This run uses the IHP SG13G2 PDK with a modified .lib file. The gates' delay, capacitance and power values were changed, so the results differ from those of the original IHP SG13G2. The other PDK files (.lef, .gds, wire RC) are unchanged.

## config.mk

```make
export PLATFORM = ihp-sg13g2
export DESIGN_NAME = univ_shift_reg
export DESIGN_NICKNAME = d
export VERILOG_FILES = /design/src/rtl/univ_shift_reg.sv
export SDC_FILE = /design/constraint.sdc
export NUM_CORES = 1
export LEC_CHECK = 0
export BUFFER_PORTS_ARGS = -buffer_cell sg13g2_buf_2
export CORE_MARGIN = 30
export CORE_UTILIZATION = 45
export CTS_BUF_LIST = sg13g2_buf_4 sg13g2_buf_8
export DETAILED_ROUTE_END_ITERATION = 10
export LIB_FILES = /design/modified/sg13g2_stdcell_typ_1p20V_25C.lib
export PLACE_DENSITY_LB_ADDON = 0.25
export SLEW_MARGIN = 40
export SYNTH_ARGS = -nofsm -noshare
export SYNTH_HDL_FRONTEND = slang
export SYNTH_SLANG_ARGS = --single-unit
```

## constraint.sdc

```tcl
create_clock -name C -period 1.5 [get_ports C]
set_input_delay 0.15 -clock C [delete_from_list [all_inputs] [get_ports C]]
set_output_delay 0.15 -clock C [all_outputs]
set_load 0.02 [all_outputs]
```

## src/rtl/univ_shift_reg.sv

```systemverilog
// Universal shift register: load, logical shift, rotate, set and clear, with a
// saturating shift counter. Define UNIV_SR_PARITY_EN to add the registered PAR output.
module univ_shift_reg #(
    parameter int               WIDTH     = 8,
    parameter logic [WIDTH-1:0] RESET_VAL = '0,
    parameter int               CNT_W     = 8
) (
    input  logic             C,
    input  logic             R,
    input  logic             EN,
    input  logic [2:0]       MODE,
    input  logic [WIDTH-1:0] D,
    input  logic             SI,
    output logic [WIDTH-1:0] Q,
    output logic             SO,
    output logic             ZERO,
    output logic [CNT_W-1:0] CNT
`ifdef UNIV_SR_PARITY_EN
    ,
    output logic             PAR
`endif
);

    typedef enum logic [2:0] {
        MODE_HOLD = 3'd0,
        MODE_LOAD = 3'd1,
        MODE_SHL  = 3'd2,
        MODE_SHR  = 3'd3,
        MODE_ROL  = 3'd4,
        MODE_ROR  = 3'd5,
        MODE_SET  = 3'd6,
        MODE_CLR  = 3'd7
    } mode_e;

    logic [WIDTH-1:0] q_q, q_d;
    logic             so_q, so_d;
    logic             zero_q, zero_d;
    logic [CNT_W-1:0] cnt_q, cnt_d;
    logic [CNT_W-1:0] cnt_sat;

    // The counter sticks at all-ones instead of wrapping.
    assign cnt_sat = (cnt_q == '1) ? cnt_q : cnt_q + CNT_W'(1);

    always_comb begin
        // NOTE: every output of this block gets a default first so no path infers a latch.
        q_d   = q_q;
        so_d  = so_q;
        cnt_d = cnt_q;
        if (EN) begin
            unique case (mode_e'(MODE))
                MODE_HOLD: ;
                MODE_LOAD: begin
                    q_d   = D;
                    so_d  = 1'b0;
                    cnt_d = '0;
                end
                MODE_SHL: begin
                    q_d   = {q_q[WIDTH-2:0], SI};
                    so_d  = q_q[WIDTH-1];
                    cnt_d = cnt_sat;
                end
                MODE_SHR: begin
                    q_d   = {SI, q_q[WIDTH-1:1]};
                    so_d  = q_q[0];
                    cnt_d = cnt_sat;
                end
                MODE_ROL: begin
                    q_d   = {q_q[WIDTH-2:0], q_q[WIDTH-1]};
                    so_d  = q_q[WIDTH-1];
                    cnt_d = cnt_sat;
                end
                MODE_ROR: begin
                    q_d   = {q_q[0], q_q[WIDTH-1:1]};
                    so_d  = q_q[0];
                    cnt_d = cnt_sat;
                end
                MODE_SET: begin
                    q_d   = '1;
                    so_d  = 1'b0;
                    cnt_d = '0;
                end
                MODE_CLR: begin
                    q_d   = RESET_VAL;
                    so_d  = 1'b0;
                    cnt_d = '0;
                end
                default: ;
            endcase
        end
        // Flag derives from the next value of Q so it lands on the same edge as Q.
        zero_d = ~|q_d;
    end

    always_ff @(posedge C) begin
        // NOTE: sequential state uses non-blocking assignments so all flops sample together.
        if (R) begin
            q_q    <= RESET_VAL;
            so_q   <= 1'b0;
            zero_q <= (RESET_VAL == '0);
            cnt_q  <= '0;
        end else begin
            q_q    <= q_d;
            so_q   <= so_d;
            zero_q <= zero_d;
            cnt_q  <= cnt_d;
        end
    end

`ifdef UNIV_SR_PARITY_EN
    logic par_q;

    always_ff @(posedge C) begin
        if (R) par_q <= ^RESET_VAL;
        else   par_q <= ^q_d;
    end

    assign PAR = par_q;
`endif

    assign Q    = q_q;
    assign SO   = so_q;
    assign ZERO = zero_q;
    assign CNT  = cnt_q;

endmodule

```

## ihp-sg13g2_excerpts/config.mk

```make
# Excerpt of ihp-sg13g2/config.mk
# The design's config.mk overrides what is set with ?=.
export DONT_USE_CELLS += \
sg13g2_lgcp_1 \
sg13g2_sighold \
sg13g2_slgcp_1 \
sg13g2_dfrbp_2
export CORE_MARGIN ?= 17.5
export PLACE_DENSITY ?= 0.65
export MIN_ROUTING_LAYER    ?= Metal2
export MAX_ROUTING_LAYER    ?= Metal5
```

## ihp-sg13g2_excerpts/tech.lef

```lef
# Excerpt of ihp-sg13g2/lef/sg13g2_tech.lef
LAYER Metal2
  TYPE ROUTING ;
  DIRECTION VERTICAL ;
  PITCH 0.48 ;
  WIDTH 0.20 ;
END Metal2
LAYER Metal3
  TYPE ROUTING ;
  DIRECTION HORIZONTAL ;
  PITCH 0.42 ;
  WIDTH 0.20 ;
END Metal3
LAYER Metal4
  TYPE ROUTING ;
  DIRECTION VERTICAL ;
  PITCH 0.48 ;
  WIDTH 0.20 ;
END Metal4
LAYER Metal5
  TYPE ROUTING ;
  DIRECTION HORIZONTAL ;
  PITCH 0.42 ;
  WIDTH 0.20 ;
END Metal5
# Excerpt of ihp-sg13g2/lef/sg13g2_stdcell.lef
SITE CoreSite
  CLASS CORE ;
  SIZE 0.48 BY 3.78 ;
END CoreSite
```

## ihp-sg13g2_excerpts/setRC.tcl

```tcl
# Excerpt of ihp-sg13g2/setRC.tcl
# Resistance in kohm and capacitance in pF, per um of wire. Final timing uses extracted values instead.
set_layer_rc -layer Metal2 -resistance 2.53519E-03 -capacitance 1.69121E-04
set_layer_rc -layer Metal3 -resistance 1.54329E-03 -capacitance 1.82832E-04
set_layer_rc -layer Metal4 -resistance 6.31424E-04 -capacitance 1.66454E-04
set_layer_rc -layer Metal5 -resistance 6.84051E-04 -capacitance 8.57431E-05
set_wire_rc -signal -resistance 2.07259E-03 -capacitance 1.73072E-04
set_wire_rc -clock -resistance 2.48603E-03 -capacitance 1.44812E-04
```

## ihp-sg13g2_excerpts/modified/cells.lib

```liberty
/* modified .lib (not the original values) */
/* Excerpt of the modified library that the flow read. It holds, for a selection of cell families,
   the type with the most instances after synthesis (run 1). It also covers part of the worst setup
   path after layout (run 1). Some of that path's arcs have their delay table, with only the index
   points near the path's slews and loads. Further tables are examples, with their first few index
   points only. Everything else is left out. */
/* /design/modified/sg13g2_stdcell_typ_1p20V_25C.lib (modified) */
library (sg13g2_stdcell_typ_1p20V_25C) {
  delay_model : table_lookup;
  capacitive_load_unit (1,pf);
  leakage_power_unit : "1pW";
  time_unit : "1ns";
  voltage_unit : "1V";
  nom_voltage : 1.2;
  power_lut_template (POWER_7x7ds1) {
    variable_1 : input_transition_time;
    variable_2 : total_output_net_capacitance;
  }
  lu_table_template (TIMING_DELAY_7x7ds1) {
    variable_1 : input_net_transition;
    variable_2 : total_output_net_capacitance;
  }
  power_lut_template (passive_POWER_7x1ds1) {
    variable_1 : input_transition_time;
  }
  cell (sg13g2_a21oi_1) {
    area : 9.072;
    pin (Y) {
      direction : "output";
      function : "!((A1*A2)+B1)";
      max_capacitance : 0.3;
      timing () {
        related_pin : "A1";
        timing_sense : negative_unate;
        timing_type : combinational;
        cell_rise (TIMING_DELAY_7x7ds1) {
          index_1 ("0.0186, 0.0966");
          index_2 ("0.001, 0.0234, 0.039");
          values ( \
            "0.050663, 0.192999, 0.290235", \
            "0.0784596, 0.228055, 0.325749" \
          );
        }
      }
    }
    pin (A1) {
      direction : "input";
      capacitance : 0.00226044;
    }
    pin (A2) {
      direction : "input";
      capacitance : 0.00228712;
    }
    pin (B1) {
      direction : "input";
      capacitance : 0.00215872;
    }
  }
  cell (sg13g2_a22oi_1) {
    area : 10.8486;
    cell_leakage_power : 99.9828;
    pin (Y) {
      direction : "output";
      function : "!((A1*A2)+(B1*B2))";
      max_capacitance : 0.3;
      internal_power () {
        related_pin : "B2";
        rise_power (POWER_7x7ds1) {
          index_1 ("0.0186, 0.0966, 0.174");
          index_2 ("0.001, 0.0234");
          values ( \
            "0.0027888, 0.00305214", \
            "0.00250341, 0.00280845", \
            "0.00255989, 0.00278753" \
          );
        }
      }
    }
    pin (A1) {
      direction : "input";
      capacitance : 0.00232771;
    }
    pin (A2) {
      direction : "input";
      capacitance : 0.00232177;
    }
    pin (B1) {
      direction : "input";
      capacitance : 0.0022784;
    }
    pin (B2) {
      direction : "input";
      capacitance : 0.00226154;
    }
  }
  cell (sg13g2_and4_1) {
    area : 14.5152;
    cell_leakage_power : 83.5499;
    pin (X) {
      direction : "output";
      function : "(A*B*C*D)";
      max_capacitance : 0.3;
      timing () {
        related_pin : "B";
        timing_sense : positive_unate;
        timing_type : combinational;
        cell_rise (TIMING_DELAY_7x7ds1) {
          index_1 ("0.0186, 0.0966");
          index_2 ("0.001, 0.0234, 0.039");
          values ( \
            "0.123756, 0.204473, 0.24809", \
            "0.152335, 0.233329, 0.277404" \
          );
        }
      }
    }
    pin (A) {
      direction : "input";
      capacitance : 0.00222758;
    }
    pin (B) {
      direction : "input";
      capacitance : 0.00234604;
    }
    pin (C) {
      direction : "input";
      capacitance : 0.00234172;
    }
    pin (D) {
      direction : "input";
      capacitance : 0.0023492;
    }
  }
  cell (sg13g2_buf_1) {
    area : 7.2576;
    cell_leakage_power : 92.6663;
    pin (X) {
      direction : "output";
      function : "A";
      max_capacitance : 0.3;
      timing () {
        related_pin : "A";
        timing_sense : positive_unate;
        timing_type : combinational;
        cell_fall (TIMING_DELAY_7x7ds1) {
          index_1 ("0.174, 0.3294");
          index_2 ("0.001, 0.0234, 0.039");
          values ( \
            "0.0990957, 0.153656, 0.186611", \
            "0.124761, 0.182914, 0.215779" \
          );
        }
      }
    }
    pin (A) {
      direction : "input";
      capacitance : 0.00156174;
    }
  }
  cell (sg13g2_dfrbpq_1) {
    area : 48.9888;
    cell_leakage_power : 403.308;
    pin (Q) {
      direction : "output";
      function : "IQ";
      max_capacitance : 0.3;
      timing () {
        related_pin : "CLK";
        timing_sense : non_unate;
        timing_type : rising_edge;
        cell_rise (TIMING_DELAY_7x7ds1) {
          index_1 ("0.0186, 0.0966");
          index_2 ("0.001, 0.0234");
          values ( \
            "0.129739, 0.183891", \
            "0.160923, 0.215553" \
          );
        }
      }
    }
    pin (CLK) {
      direction : "input";
      capacitance : 0.0025758;
      internal_power () {
        rise_power (passive_POWER_7x1ds1) {
          index_1 ("0.0186, 0.0966");
          values ( \
            "0.0140294, 0.0135388" \
          );
        }
      }
    }
    pin (D) {
      direction : "input";
      capacitance : 0.00132025;
    }
    pin (RESET_B) {
      direction : "input";
      capacitance : 0.00473059;
    }
    ff (IQ,IQN) {
      clear : "RESET_B'";
      clocked_on : "CLK";
      next_state : "D";
    }
  }
  cell (sg13g2_inv_1) {
    area : 5.4432;
    cell_leakage_power : 46.6224;
    pin (Y) {
      direction : "output";
      function : "!(A)";
      max_capacitance : 0.3;
      timing () {
        related_pin : "A";
        timing_sense : negative_unate;
        timing_type : combinational;
        cell_rise (TIMING_DELAY_7x7ds1) {
          index_1 ("0.0186, 0.0966, 0.174");
          index_2 ("0.001, 0.0234, 0.039");
          values ( \
            "0.024472, 0.101027, 0.152483", \
            "0.0474017, 0.151581, 0.205087", \
            "0.0588566, 0.191626, 0.251372" \
          );
        }
      }
    }
    pin (A) {
      direction : "input";
      capacitance : 0.00229396;
    }
  }
  cell (sg13g2_mux2_1) {
    area : 18.144;
    cell_leakage_power : 197.071;
    pin (X) {
      direction : "output";
      function : "(!S*A0)+(S*A1)";
      max_capacitance : 0.3;
      timing () {
        related_pin : "A0";
        timing_sense : positive_unate;
        timing_type : combinational;
        cell_rise (TIMING_DELAY_7x7ds1) {
          index_1 ("0.0186, 0.0966, 0.174");
          index_2 ("0.001, 0.0234");
          values ( \
            "0.0769849, 0.1458", \
            "0.111591, 0.18073", \
            "0.13514, 0.20515" \
          );
        }
      }
    }
    pin (A0) {
      direction : "input";
      capacitance : 0.00286397;
    }
    pin (A1) {
      direction : "input";
      capacitance : 0.00297115;
    }
    pin (S) {
      direction : "input";
      capacitance : 0.00520182;
    }
  }
  cell (sg13g2_nand2_1) {
    area : 7.2576;
    cell_leakage_power : 60.9342;
    pin (Y) {
      direction : "output";
      function : "!(A*B)";
      max_capacitance : 0.3;
    }
    pin (A) {
      direction : "input";
      capacitance : 0.00259734;
    }
    pin (B) {
      direction : "input";
      capacitance : 0.00268031;
    }
  }
  cell (sg13g2_nand4_1) {
    area : 10.8864;
    pin (Y) {
      direction : "output";
      function : "!(A*B*C*D)";
      max_capacitance : 0.3;
      timing () {
        related_pin : "C";
        timing_sense : negative_unate;
        timing_type : combinational;
        cell_fall (TIMING_DELAY_7x7ds1) {
          index_1 ("0.0186, 0.0966");
          index_2 ("0.001, 0.0234, 0.039");
          values ( \
            "0.0974033, 0.31625, 0.466934", \
            "0.128953, 0.353135, 0.504332" \
          );
        }
      }
    }
    pin (A) {
      direction : "input";
      capacitance : 0.00258393;
    }
    pin (B) {
      direction : "input";
      capacitance : 0.00270931;
    }
    pin (C) {
      direction : "input";
      capacitance : 0.00272616;
    }
    pin (D) {
      direction : "input";
      capacitance : 0.00269941;
    }
  }
  cell (sg13g2_nor2_1) {
    area : 7.2576;
    cell_leakage_power : 35.6571;
    pin (Y) {
      direction : "output";
      function : "!(A+B)";
      max_capacitance : 0.3;
      timing () {
        related_pin : "A";
        timing_sense : negative_unate;
        timing_type : combinational;
        cell_rise (TIMING_DELAY_7x7ds1) {
          index_1 ("0.0186, 0.0966");
          index_2 ("0.001, 0.0234");
          values ( \
            "0.0448843, 0.185021", \
            "0.0702033, 0.218323" \
          );
        }
      }
    }
    pin (A) {
      direction : "input";
      capacitance : 0.00228051;
    }
    pin (B) {
      direction : "input";
      capacitance : 0.00218929;
    }
  }
  cell (sg13g2_o21ai_1) {
    area : 9.072;
    cell_leakage_power : 83.5824;
    pin (Y) {
      direction : "output";
      function : "!((A1+A2)*B1)";
      max_capacitance : 0.3;
      timing () {
        related_pin : "A2";
        timing_sense : negative_unate;
        timing_type : combinational;
        cell_fall (TIMING_DELAY_7x7ds1) {
          index_1 ("0.0966, 0.174, 0.3294");
          index_2 ("0.001, 0.0234, 0.039");
          values ( \
            "0.0950997, 0.256486, 0.355311", \
            "0.114412, 0.300431, 0.40394", \
            "0.137259, 0.371198, 0.487169" \
          );
        }
      }
      internal_power () {
        related_pin : "B1";
        rise_power (POWER_7x7ds1) {
          index_1 ("0.0186, 0.0966, 0.174");
          index_2 ("0.001, 0.0234");
          values ( \
            "0.00212315, 0.002767", \
            "0.00193088, 0.00247109", \
            "0.00211677, 0.00228974" \
          );
        }
      }
    }
    pin (A1) {
      direction : "input";
      capacitance : 0.00330412;
    }
    pin (A2) {
      direction : "input";
      capacitance : 0.00327379;
    }
    pin (B1) {
      direction : "input";
      capacitance : 0.00314544;
    }
  }
  cell (sg13g2_or2_1) {
    area : 9.072;
    cell_leakage_power : 101.108;
    pin (X) {
      direction : "output";
      function : "(A+B)";
      max_capacitance : 0.3;
      timing () {
        related_pin : "A";
        timing_sense : positive_unate;
        timing_type : combinational;
        cell_rise (TIMING_DELAY_7x7ds1) {
          index_1 ("0.0186, 0.0966");
          index_2 ("0.001, 0.0234");
          values ( \
            "0.05073, 0.110107", \
            "0.0841774, 0.144025" \
          );
        }
      }
    }
    pin (A) {
      direction : "input";
      capacitance : 0.00239469;
    }
    pin (B) {
      direction : "input";
      capacitance : 0.00222821;
    }
  }
  cell (sg13g2_tiehi) {
    area : 7.2576;
    cell_leakage_power : 23.2264;
    pin (L_HI) {
      direction : "output";
      function : "1";
    }
  }
  cell (sg13g2_xnor2_1) {
    area : 14.5152;
    cell_leakage_power : 134.389;
    pin (Y) {
      direction : "output";
      function : "!(A^B)";
      max_capacitance : 0.3;
      timing () {
        related_pin : "A";
        timing_sense : non_unate;
        timing_type : combinational;
        cell_rise (TIMING_DELAY_7x7ds1) {
          index_1 ("0.0186, 0.0966, 0.174");
          index_2 ("0.001, 0.0234");
          values ( \
            "0.0582038, 0.199464", \
            "0.0876734, 0.233884", \
            "0.105981, 0.263613" \
          );
        }
      }
    }
    pin (A) {
      direction : "input";
      capacitance : 0.00505961;
    }
    pin (B) {
      direction : "input";
      capacitance : 0.00457948;
    }
  }
}
```

Results with the modified .lib:
# Word level (Yosys, flattened, before mapping)
# Index checks and enable logic that the tools add are counted.
[totals]
wordCells = 29
reg_bits = 18
out_inout_bits = 18
inputBits = 15
[classes]
n_reduce_logical = 10
add_sub_neg = 1
n_mux = 5
eq_ne = 9
[op_table]
columns = ["op", "count"]
rows = [
  ["$pmux W8 S7", 1],
  ["$mux W8", 2],
  ["$pmux W8 S2", 1],
  ["$eq A3 B3 Y1 const B", 4],
  ["$add A8 B1 Y8 const B", 1],
  ["$eq A8 B8 Y1 const B", 1],
  ["$reduce_or A8 Y1", 1],
  ["$eq A3 B2 Y1 const B", 2],
  ["$reduce_or A2 Y1", 2],
  ["$reduce_or A4 Y1", 1],
  ["$eq A3 B1 Y1 const B", 1],
  ["$pmux W1 S3", 1],
  ["$reduce_and A3 Y1", 1],
  ["$reduce_bool A3 Y1", 1],
  ["$reduce_or A3 Y1", 1],
  ["$ne A2 B2 Y1 const B", 1],
  ["$reduce_and A2 Y1", 1],
  ["$reduce_bool A2 Y1", 1],
  ["$logic_not A1 Y1", 1],
]

# Longest topological paths before layout
# Gate-level depths: netlist (run 1).
[depth]
depth_word = 5
mapped_depth = 7
mapped_depth_nobuf = 6

# Worst setup path before layout (run 1)
# OpenSTA, ideal clock, no wires.
[synth_path]
path_type = "register -> register"
startpoint = "register cnt_q[2], in the netlist CNT[2]"
endpoint = "register cnt_q[3], in the netlist CNT[3]"
stages_incl_launch_ff = 7
setup_slack_ns = 0.336
path_buffers = 0
setup_ns = 0.100
synth_period_minus_slack_ns = 1.164
arrival_time_ns = 1.063
required_ns = 1.400
path_cell_list = "dfrbpq_1 -> and4_1 -> nand4_1 -> and4_1 -> o21ai_1 -> a22oi_1 -> nor2_2"
[synth_via]
elab_chain_cells = 3
word_cells_on_any_way = 6
classes_between = "add/sub (1); eq/ne (2); mux (2); reduce/logical (1)"
[synth_rtl]
columns = ["element", "line", "source"]
rows = [
  ["from (decl)", "38", "logic [CNT_W-1:0] cnt_q, cnt_d;"],
  ["from (signal assigned)", "105", "cnt_q <= cnt_d;"],
  ["$add A8 B1 Y8 / $eq A8 B8 Y1 (equally long branches)", "42", "assign cnt_sat = (cnt_q == '1) ? cnt_q : cnt_q + CNT_W'(1);"],
  ["$mux W8 / $ne A2 B2 Y1 (equally long branches)", "n/a", ""],
  ["$pmux W8 S2 / $reduce_and A3 Y1 (equally long branches)", "n/a", ""],
]
# Several ways; a longest one is shown, not always the timed one. The select of a mux whose other input is x is not followed.
# A chain may end at the register's enable or synchronous reset.

# Worst setup path after layout (run 1)
[layout_path]
startpoint = "register cnt_q[1], in the netlist CNT[1]"
endpoint = "register cnt_q[1], in the netlist CNT[1]"
# Same word-level chain as after synthesis.

# The excerpt's cells in the synthesized netlist (run 1)
[synth_cell_usage]
columns = ["lib_cell", "count", "total_area_um2"]
rows = [
  ["a22oi_1", 22, 238.7],
  ["a21oi_1", 20, 181.4],
  ["dfrbpq_1", 18, 881.8],
  ["o21ai_1", 16, 145.2],
  ["nor2_1", 12, 87.1],
  ["inv_1", 9, 49.0],
  ["mux2_1", 8, 145.2],
  ["buf_1", 5, 36.3],
  ["nand2_1", 5, 36.3],
  ["nand4_1", 3, 32.7],
  ["and4_1", 2, 29.0],
  ["xnor2_1", 1, 14.5],
  ["or2_1", 1, 9.1],
  ["tiehi", 1, 7.3],
  ["types not in the excerpt (12)", 29, 335.7],
  ["all cells", 152, 2229.1],
]

# Worst setup path after layout (run 1), arc by arc
# With extracted wires. A load is pins plus wire; the timer also models wire resistance, so a delay can differ from the table's value at that load.
[layout_launch]
path_type = "register -> register"
launch_clk_at_ns = 0.1667
[layout_arcs]
columns = ["lib_cell", "arc", "edge_in_out", "input_wire_delay_ns", "in_slew_ns", "fanout", "output_load_pF", "cell_delay_ns"]
rows = [
  ["dfrbpq_1", "CLK to Q", "rise to rise", 0.0000, 0.0350, 6, 0.0225, 0.1882],
  ["and4_1", "B to X", "rise to rise", 0.0002, 0.0815, 3, 0.0125, 0.1881],
  ["nand4_1", "C to Y", "rise to fall", 0.0002, 0.0714, 3, 0.0128, 0.2353],
  ["buf_1", "A to X", "fall to fall", 0.0001, 0.2098, 4, 0.0153, 0.1403],
  ["a21oi_1", "A2 to Y", "fall to rise", 0.0001, 0.0561, 1, 0.0060, 0.1062],
  ["o21ai_1", "A2 to Y", "rise to fall", 0.0001, 0.1053, 1, 0.0039, 0.1184],
  ["a21oi_1", "A1 to Y", "fall to rise", 0.0000, 0.0774, 1, 0.0053, 0.0999],
]
[layout_capture]
arrival_time_ns = 1.2439
required_ns = 1.5580
setup_slack_ns = 0.3141

Results with the modified .lib:
==> flow_summary.ini, run 1 <==
[routing]
wl_per_cell_um = 25.3
dr.pass1.iters = 4
drc = 0
vias = 1333
drt_wl_total_um = 5340
drt_iter0_drc = 104
drtAntennaViolNets = 0
vias_per_cell = 6.32

[timing]
finalMaxSlewViolations = 0
skew_ps = 7.94
worst_pin_slew_ps = 301
setup_viol = 0
finalHoldViolations = 0
rsz0062_at_grt = no
drv_fanout = 0
setup_tns_ps = 0
fin_crit_ps = 1190
period_share = 0.791
fmax_mhz = 843
slew_headroom = 0.880

[critical_path]
max_stage_delay_ps = 240
crit_fanout = 6
r2r-start = CNT[1]
reg2reg_depth = 6
critPathRequiredTime_ps = 1560
timing.rr.end = CNT[1]
crit_path_frequent_cell = a21oi_1
cp_slowest_cell = nand4_1
worst_ep_arrival_time_ps = 1240
crit_chain = and4_1, nand4_1, buf_1, a21oi_1, o21ai_1, a21oi_1
setup.worst_path.start_class = register
end_kind = register
cp.buffers_inverters = 1
cp_top_family = simple AND/OR/NAND/NOR gates
reg2reg_slack_ps = 310
crit_type = register to register

[power_and_ir_drop]
powerDensity_nw_per_um2 = 481
power_frac_comb = 0.118
p_int_mw = 1.10
switching_share = 0.166
pwr-share-seq = 0.661
p_leak_nw = 66.4
vdd_drop_max_uv = 4120
p_clk_frac = 0.221
p_sw_uw = 219

[global_routing]
track_usage = 0.0427
antenna_found_initial = 0
grt-ovfl-total = 0
grt_pass1_vias = 1309
grt_max_degree = 9
grt_pass1_wl_um = 8370

[yosys]
synth-simple-area-share = 0.156
synth_area_leaders = dfrbpq_1 40%, a22oi_1 11%, a21oi_1 8.1%, mux2_1 6.5%, o21ai_1 6.5%
ys.flop_type = dfrbpq_1
synth-compound-area-share = 0.297
yosysSeqAreaShare = 0.396
syn-mean-instance-area_um2 = 14.7
synth-seq-cells = 18
syn_inst = 152
synth_xor_xnor_area_share = 0.0130
yosysWarnings = 1
netlist_area_um2 = 2230
synth_top_area_frac = 0.396
synth_comb_area_leader = compound AO/OA/AOI/OAI gates
synthMuxAreaShare = 0.0651
post-synth-top-area-cell = dfrbpq_1
synth_cell_types = 26

[floorplanning]
coreArea_um2 = 4770
taps = 0
start_util = 0.468
row_count = 18
io_pins = 33
die_x_um = 130
die-area_um2 = 17000
die_y_um = 130

[cells_and_area]
multi_input_area_um2 = 1180
regArea_um2 = 882
fin_util = 0.573
area_growth_pct = 22.6
drive_gt1_frac = 0.194
antennaDiodeCount = 0
layout.nets = 226
fillers = 285
design_area_um2 = 2730

[cts]
clk_pin_slew_worst_paths_ps = 40
cts-buffers-inserted = 5
cts_root_buf = buf_4
cts.sinks = 18
clk_path_buf_depth = 2
cts_setup_buffers = 0
h-tree-depth = 2
cts_tree = built
hold_buffers = 0
clk_latency_ps = 170
cts_resized = 0

[min_path]
holdPathStages = 2
hold_start = R
min_path_type = primary input to register
whs_endpoint = CNT[0]

[placed_design]
portBuffers = 32
placed_area_um2 = 2630
gp_congestion = 0.499
dp_hpwl_um = 4250

[status]
status = complete, no violations

[run]
cap_violations = 0
==> worst max path at each step <==
stage                        from      to  depth (start not counted)
after floorplan            CNT[2]  CNT[3]                          6
after global placement    MODE[2]    ZERO                          8
after detailed placement  MODE[2]    ZERO                          8
after CTS                  CNT[1]  CNT[1]                          6
after global routing       CNT[0]  CNT[1]                          6
final                      CNT[1]  CNT[1]                          6
==> synth_stat cells (all sizes together), types with 4 or more instances <==
library cell and n:
o21ai 16, a22oi 22, mux2 8, nand2 5
buf 10, dfrbpq 18, inv 9, nor3 4
nor2 13, nor4 4, a21oi 20, a221oi 4
==> power by group through the flow <==
| stage | Sequential [mW] | Clock [mW] | Combinational (mW) |
|---|---|---|---|
| global placement | 0.878 | 0 | 0.149 |
| floorplan | 0.885 | 0 | 0.0920 |
| CTS | 0.869 | 0.301 | 0.154 |
| global route | 0.871 | 0.320 | 0.171 |
| detailed placement | 0.878 | 0 | 0.153 |
| finish | 0.870 | 0.291 | 0.155 |
==> metal layers <==
metal / vias up / wire length, um / global-route usage
Metal2: 600 / 2940 / 0.112
Metal1: 685 / - / -
Metal4: 2 / 152 / 0
Metal3: 46 / 2250 / 0.0646
Metal5: - / 5 / 0
==> placed cells by master (no fill, tap or decap), drive strengths merged <==
master / netlist / final
xnor2: 1 / 1
dfrbpq: 18 / 18
xor2: 1 / 1
and2: 2 / 2
and4: 2 / 2
tiehi: 1 / 18
a22oi: 22 / 22
a221oi: 4 / 4
a21o: 3 / 3
nor2: 13 / 13
buf: 10 / 52
o21ai: 16 / 16
mux2: 8 / 8
nor2b: 2 / 2
nand2: 5 / 5
nand3: 3 / 3
a21oi: 20 / 20
inv: 9 / 9
nor3: 4 / 4
nor4: 4 / 4
or2: 1 / 1
nand4: 3 / 3
==> through the flow <==
stage	cells	setup slack, ps	hold WS (ps)	total power [mW]
6_report	211	314	108	1.32
5_1_grt	211	218	102	1.36
4_1_cts	211	329	103	1.32
3_5_place_dp	204	191	265	1.03
3_3_place_gp	204	232	263	1.03
2_1_floorplan	169	336	281	0.977
==> flip-flops by register name (all words and copies together), names as in the netlist <==
signal,cells
CNT,8
Q,8
SO,1
ZERO,1
==> cell families after synthesis <==
group / after synthesis
AOI/OAI and AO/OA: 65
xor gates and xnor gates: 2
DFF: 18
muxes: 8
other: 1
and+or+nand+nor: 39
buffers and inverters: 19
==> final cells by class <==
type / instances / share of cell area
Clock buffer: 7 / 0.0372
Inverter: 9 / 0.0179
Multi-Input combinational cell: 114 / 0.433
Sequential cell: 18 / 0.322
Tie cell: 18 / 0.0478
Timing Repair Buffer: 45 / 0.141
Note: power is estimated with default switching activity, not from simulation.
==> run 2, diff against run 1 <==
Clock period 1.5 ns to 1.2 ns, I/O delays scaled along.
Results with the modified .lib:
==> flow_summary.ini, run 2 (synthesis gave the netlist of run 1 again) <==
[status]
status = complete, no violations

[critical_path]
setup.worst_path.start_class = primary input
end_kind = register
worst_ep_arrival_time_ps = 1150
reg2reg_slack_ps = 110
reg2reg_depth = 6
r2r-start = Q[4]
cp_slowest_cell = nor4_1
crit_chain = buf_2, buf_2, mux2_1, a22oi_1, a22oi_1, nor4_1, a21oi_1, o21ai_1
cp_top_family = compound AO/OA/AOI/OAI gates
critPathRequiredTime_ps = 1260
timing.rr.end = ZERO
max_stage_delay_ps = 190
crit_fanout = 8
crit_type = primary input to register
cp.buffers_inverters = 2

[timing]
setup_viol = 0
skew_ps = 8.45
setup_tns_ps = 0
finalHoldViolations = 0
worst_pin_slew_ps = 224
finalMaxSlewViolations = 0
slew_headroom = 0.911
period_share = 0.909
fmax_mhz = 917
drv_fanout = 0
whs_ps = 75.4
rsz0062_at_grt = no
fin_crit_ps = 1090
worst_slack_ps = 109

[cells_and_area]
fillers = 261
layout.nets = 238
multi_input_area_um2 = 1190
mostFrequentLayoutCell = buf_2
fin_cells = 223
area_growth_pct = 27.2
drive_gt1_frac = 0.215
antennaDiodeCount = 0
layout_common_cells = 38 x buf_2, 22 x a22oi_1, 20 x a21oi_1
regArea_um2 = 884
fin_util = 0.595
design_area_um2 = 2840

[power_and_ir_drop]
switching_share = 0.164
p_sw_uw = 272
vdd_drop_max_uv = 5730
powerDensity_nw_per_um2 = 584
pwr-share-seq = 0.656
p_int_mw = 1.38
power.total_mw = 1.66
power_frac_comb = 0.126
p_clk_frac = 0.218
p_leak_nw = 66.4

[cts]
cts.sinks = 18
hold_buffers = 0
clk_pin_slew_worst_paths_ps = 40
cts_tree = built
clk_path_buf_depth = 2
clk_latency_ps = 170
cts-buffers-inserted = 5
cts_root_buf = buf_4
h-tree-depth = 2

[placed_design]
pre_cts_ws_ps = -37.8
gp_congestion = 0.506
portBuffers = 32
dp_cells = 216
dp_hpwl_um = 4350
placed_area_um2 = 2730

[routing]
vias_per_cell = 6.17
vias = 1375
route.metal3.wl_um = 2300
drtAntennaViolNets = 0
wl_per_cell_um = 24.3
metal4_length_um = 354
drt_iter0_drc = 191
drt-metal2-wl_um = 2770
dr.pass1.iters = 4
drt_wl_total_um = 5430
drc = 0

[global_routing]
grt_pass1_wl_um = 8370
grt_pass1_vias = 1342
track_usage = 0.0433
grt_max_degree = 9
grt-ovfl-total = 0
antenna_found_initial = 0

[min_path]
holdPathStages = 2
hold_start = R
whs_endpoint = CNT[1]
min_path_type = primary input to register

[floorplanning]
coreArea_um2 = 4770
start_util = 0.468
die_x_um = 130
taps = 0
row_count = 18
die-area_um2 = 17000
io_pins = 33
die_y_um = 130

[run]
cap_violations = 0
-- run 2: layout make-up --
cell class / instances / area share
Tie cell: 18 / 0.0461
Clock buffer: 7 / 0.0358
Inverter: 9 / 0.0173
Timing Repair Buffer: 57 / 0.170
Multi-Input combinational cell: 114 / 0.419
Sequential cell: 18 / 0.312
-- run 2: worst max-delay path by stage --
stage	cells past startpoint	start	slack [ps]	to
floorplan	6	CNT[2]	40	CNT[3]
global placement	8	MODE[2]	0.3	ZERO
detailed placement	8	MODE[2]	-40	ZERO
CTS	6	CNT[0]	100	CNT[0]
global route	6	CNT[2]	10	CNT[0]
finish	8	MODE[2]	110	ZERO
-- run 2: power groups by stage --
stage / clock (mW) / combinational, mW / sequential (mW)
2_1_floorplan: 0 / 0.115 / 1.11
3_3_place_gp: 0 / 0.201 / 1.10
3_5_place_dp: 0 / 0.204 / 1.10
4_1_cts: 0.373 / 0.206 / 1.09
5_1_grt: 0.403 / 0.230 / 1.09
6_report: 0.361 / 0.209 / 1.09
-- run 2: worst register-to-register path: stages, from the launching register on --
cell and delay, ps:
dfrbpq_1 190, mux2_1 130, a22oi_1 110, a22oi_1 120
nor4_1 200, a21oi_1 120, o21ai_1 130
-- run 2: repair_timing --
action | CTS | global route
setup endpoints to repair | 0 | 5
gates resized for setup | 0 | 3
setup buffers | 0 | 0
-- run 2: layer usage --
layer   up-vias  GRT usage  share of wire
Metal1      710          -              -
Metal2      596      0.110           0.51
Metal3       69     0.0660           0.42
Metal4        0    0.00290          0.065
Metal5        -          0              0
==> run 3, diff against run 2 <==
Settings changed: ABC_AREA from default to 1.
Results with the modified .lib:
==> flow_summary.ini, run 3 <==
[status]
status = complete, no violations

[timing]
skew_ps = 1.96
rsz0062_at_grt = no
finalMaxSlewViolations = 0
period_share = 0.901
finalHoldViolations = 0
drv_fanout = 0
setup_viol = 0
fin_crit_ps = 1080
worst_pin_slew_ps = 211
slew_headroom = 0.916
whs_ps = 111
setup_tns_ps = 0
fmax_mhz = 925

[cells_and_area]
mostFrequentLayoutCell = nor2_1
layout_common_cells = 42 x nor2_1, 33 x buf_2, 29 x nand2_1
antennaDiodeCount = 0
fillers = 298
layout.nets = 262
area_growth_pct = 24.5
drive_gt1_frac = 0.255

[routing]
drc = 0
metal4_length_um = 34
drt_wl_total_um = 4610
drt-metal2-wl_um = 2530
wl_per_cell_um = 18.7
drt_iter0_drc = 87
vias = 1200
dr.pass1.iters = 4
vias_per_cell = 4.86
drtAntennaViolNets = 0
route.metal3.wl_um = 2050

[critical_path]
reg2reg_depth = 10
crit_fanout = 4
setup.worst_path.start_class = register
end_kind = register
reg2reg_slack_ps = 120
max_stage_delay_ps = 170
cp_slowest_cell = dfrbpq_1
r2r-start = CNT[2]
crit_type = register to register
cp.buffers_inverters = 1
critPathRequiredTime_ps = 1250
cp_top_family = simple AND/OR/NAND/NOR gates
timing.rr.end = CNT[2]
worst_ep_arrival_time_ps = 1140
crit_chain = nor2b_2, nand2_2, nor2b_2, nand2_2, nor2b_2, nand2_2, nor2_2, buf_2, nor3_1, nor3_2

[yosys]
post-synth-top-area-cell = dfrbpq_1
yosysWarnings = 1
syn_inst = 181
syn-mean-instance-area_um2 = 12.5
synth_most_common_cell = nor2_1
yosysSeqAreaShare = 0.390
synth_area_leaders = dfrbpq_1 39%, nor2_1 13%, nand2_1 9.6%, a21oi_1 7.6%, nor2b_1 4.8%
ys.flop_type = dfrbpq_1
synth-seq-cells = 18
synth_common_cells = 42 x nor2_1, 30 x nand2_1, 19 x a21oi_1
netlist_area_um2 = 2260
synth_top_area_frac = 0.390
synth_cell_types = 24

[cts]
cts_root_buf = buf_4
clk_pin_slew_worst_paths_ps = 30
clk_latency_ps = 160
cts_tree = built
clk_path_buf_depth = 2
cts-buffers-inserted = 5
cts.sinks = 18
hold_buffers = 0
h-tree-depth = 2

[floorplanning]
die_x_um = 131
start_util = 0.471
die-area_um2 = 17100
taps = 0
io_pins = 33
die_y_um = 131
coreArea_um2 = 4800
row_count = 18

[power_and_ir_drop]
p_sw_uw = 232
pwr-share-seq = 0.676
powerDensity_nw_per_um2 = 567
p_int_mw = 1.36
power_frac_comb = 0.110
switching_share = 0.146
vdd_drop_max_uv = 5860
p_leak_nw = 63.6
p_clk_frac = 0.214

[global_routing]
antenna_found_initial = 0
grt_max_degree = 9
grt-ovfl-total = 0
grt_pass1_vias = 1263
track_usage = 0.0381
grt_pass1_wl_um = 7440

[run]
cap_violations = 0

[min_path]
whs_endpoint = Q[7]
hold_start = R
holdPathStages = 2
min_path_type = primary input to register

[placed_design]
dp_hpwl_um = 3910
portBuffers = 32
gp_congestion = 0.501
-- run 3: changes by cell type after synthesis, sizes merged, moves of 4 or more --
cell / delta
a22oi: -21
a221oi: -4
inv: +13
buf: -7
mux2: -8
nand2: +30
o21ai: -15
nor2: +33
nor3: +10
nor2b: +13
-- run 3: timing repair --
item	in CTS	in global routing
resized for setup	0	1
setup buffers	0	2
endpoints found under the setup margin	0	7
-- run 3: how the worst max path moves through the flow --
| stage | from | endpoint | slack, ps | cells past startpoint |
|---|---|---|---|---|
| 2_1_floorplan | CNT[1] | CNT[2] | 150 | 11 |
| 3_3_place_gp | MODE[2] | ZERO | 20 | 11 |
| 3_5_place_dp | MODE[2] | ZERO | 20 | 11 |
| 4_1_cts | CNT[2] | CNT[5] | 70 | 10 |
| 5_1_grt | CNT[2] | CNT[2] | 0.9 | 10 |
| 6_report | CNT[2] | CNT[2] | 120 | 10 |
-- run 3: area by class of cell --
class	instances	area (um2)	area share
Inverter	22	138	0.0490
Multi-Input combinational cell	137	1180	0.418
Tie cell	18	131	0.0464
Clock buffer	7	102	0.0361
Timing Repair Buffer	45	386	0.137
Sequential cell	18	882	0.313
-- run 3: routing by layer --
metal   part of all wire  GRT usage  vias up
Metal2              0.55     0.0941      495
Metal5                 0          0        -
Metal3              0.44     0.0617       11
Metal4            0.0074          0        0
Metal1                 -          -      694
-- run 3: power groups by stage --
| stage | Combinational (mW) | Sequential, mW | Clock, mW |
|---|---|---|---|
| finish | 0.175 | 1.08 | 0.341 |
| CTS | 0.177 | 1.08 | 0.351 |
| global route | 0.200 | 1.08 | 0.369 |
| floorplan | 0.0963 | 1.10 | 0 |
| global placement | 0.175 | 1.09 | 0 |
| detailed placement | 0.177 | 1.09 | 0 |
-- run 3: cell families after synthesis --
kind of cell    count (synthesis)  share of synthesized area
simple gates                  115                      0.427
buf+inv                        25                     0.0883
compound gates                 22                     0.0915
flops                          18                      0.390
other cells                     1                    0.00321
-- run 3: metrics by stage --
stage	util	cell area [um2]	power, mW	setup WS, ps	cells
finish	0.586	2810	1.59	119	247
global placement	0.561	2690	1.26	17.2	238
CTS	0.582	2790	1.61	68.7	245
floorplan	-	2380	1.20	155	198
detailed placement	0.561	2690	1.27	20.0	238
global route	0.586	2810	1.65	0.899	247
-- run 3: worst register-to-register path: stages, from the launching register on --
cell and delay (ps):
dfrbpq_1 170, nor2b_2 120, nand2_2 70, nor2b_2 90, nand2_2 80, nor2b_2 80
nand2_2 70, nor2_2 80, buf_2 80, nor3_1 40, nor3_2 90
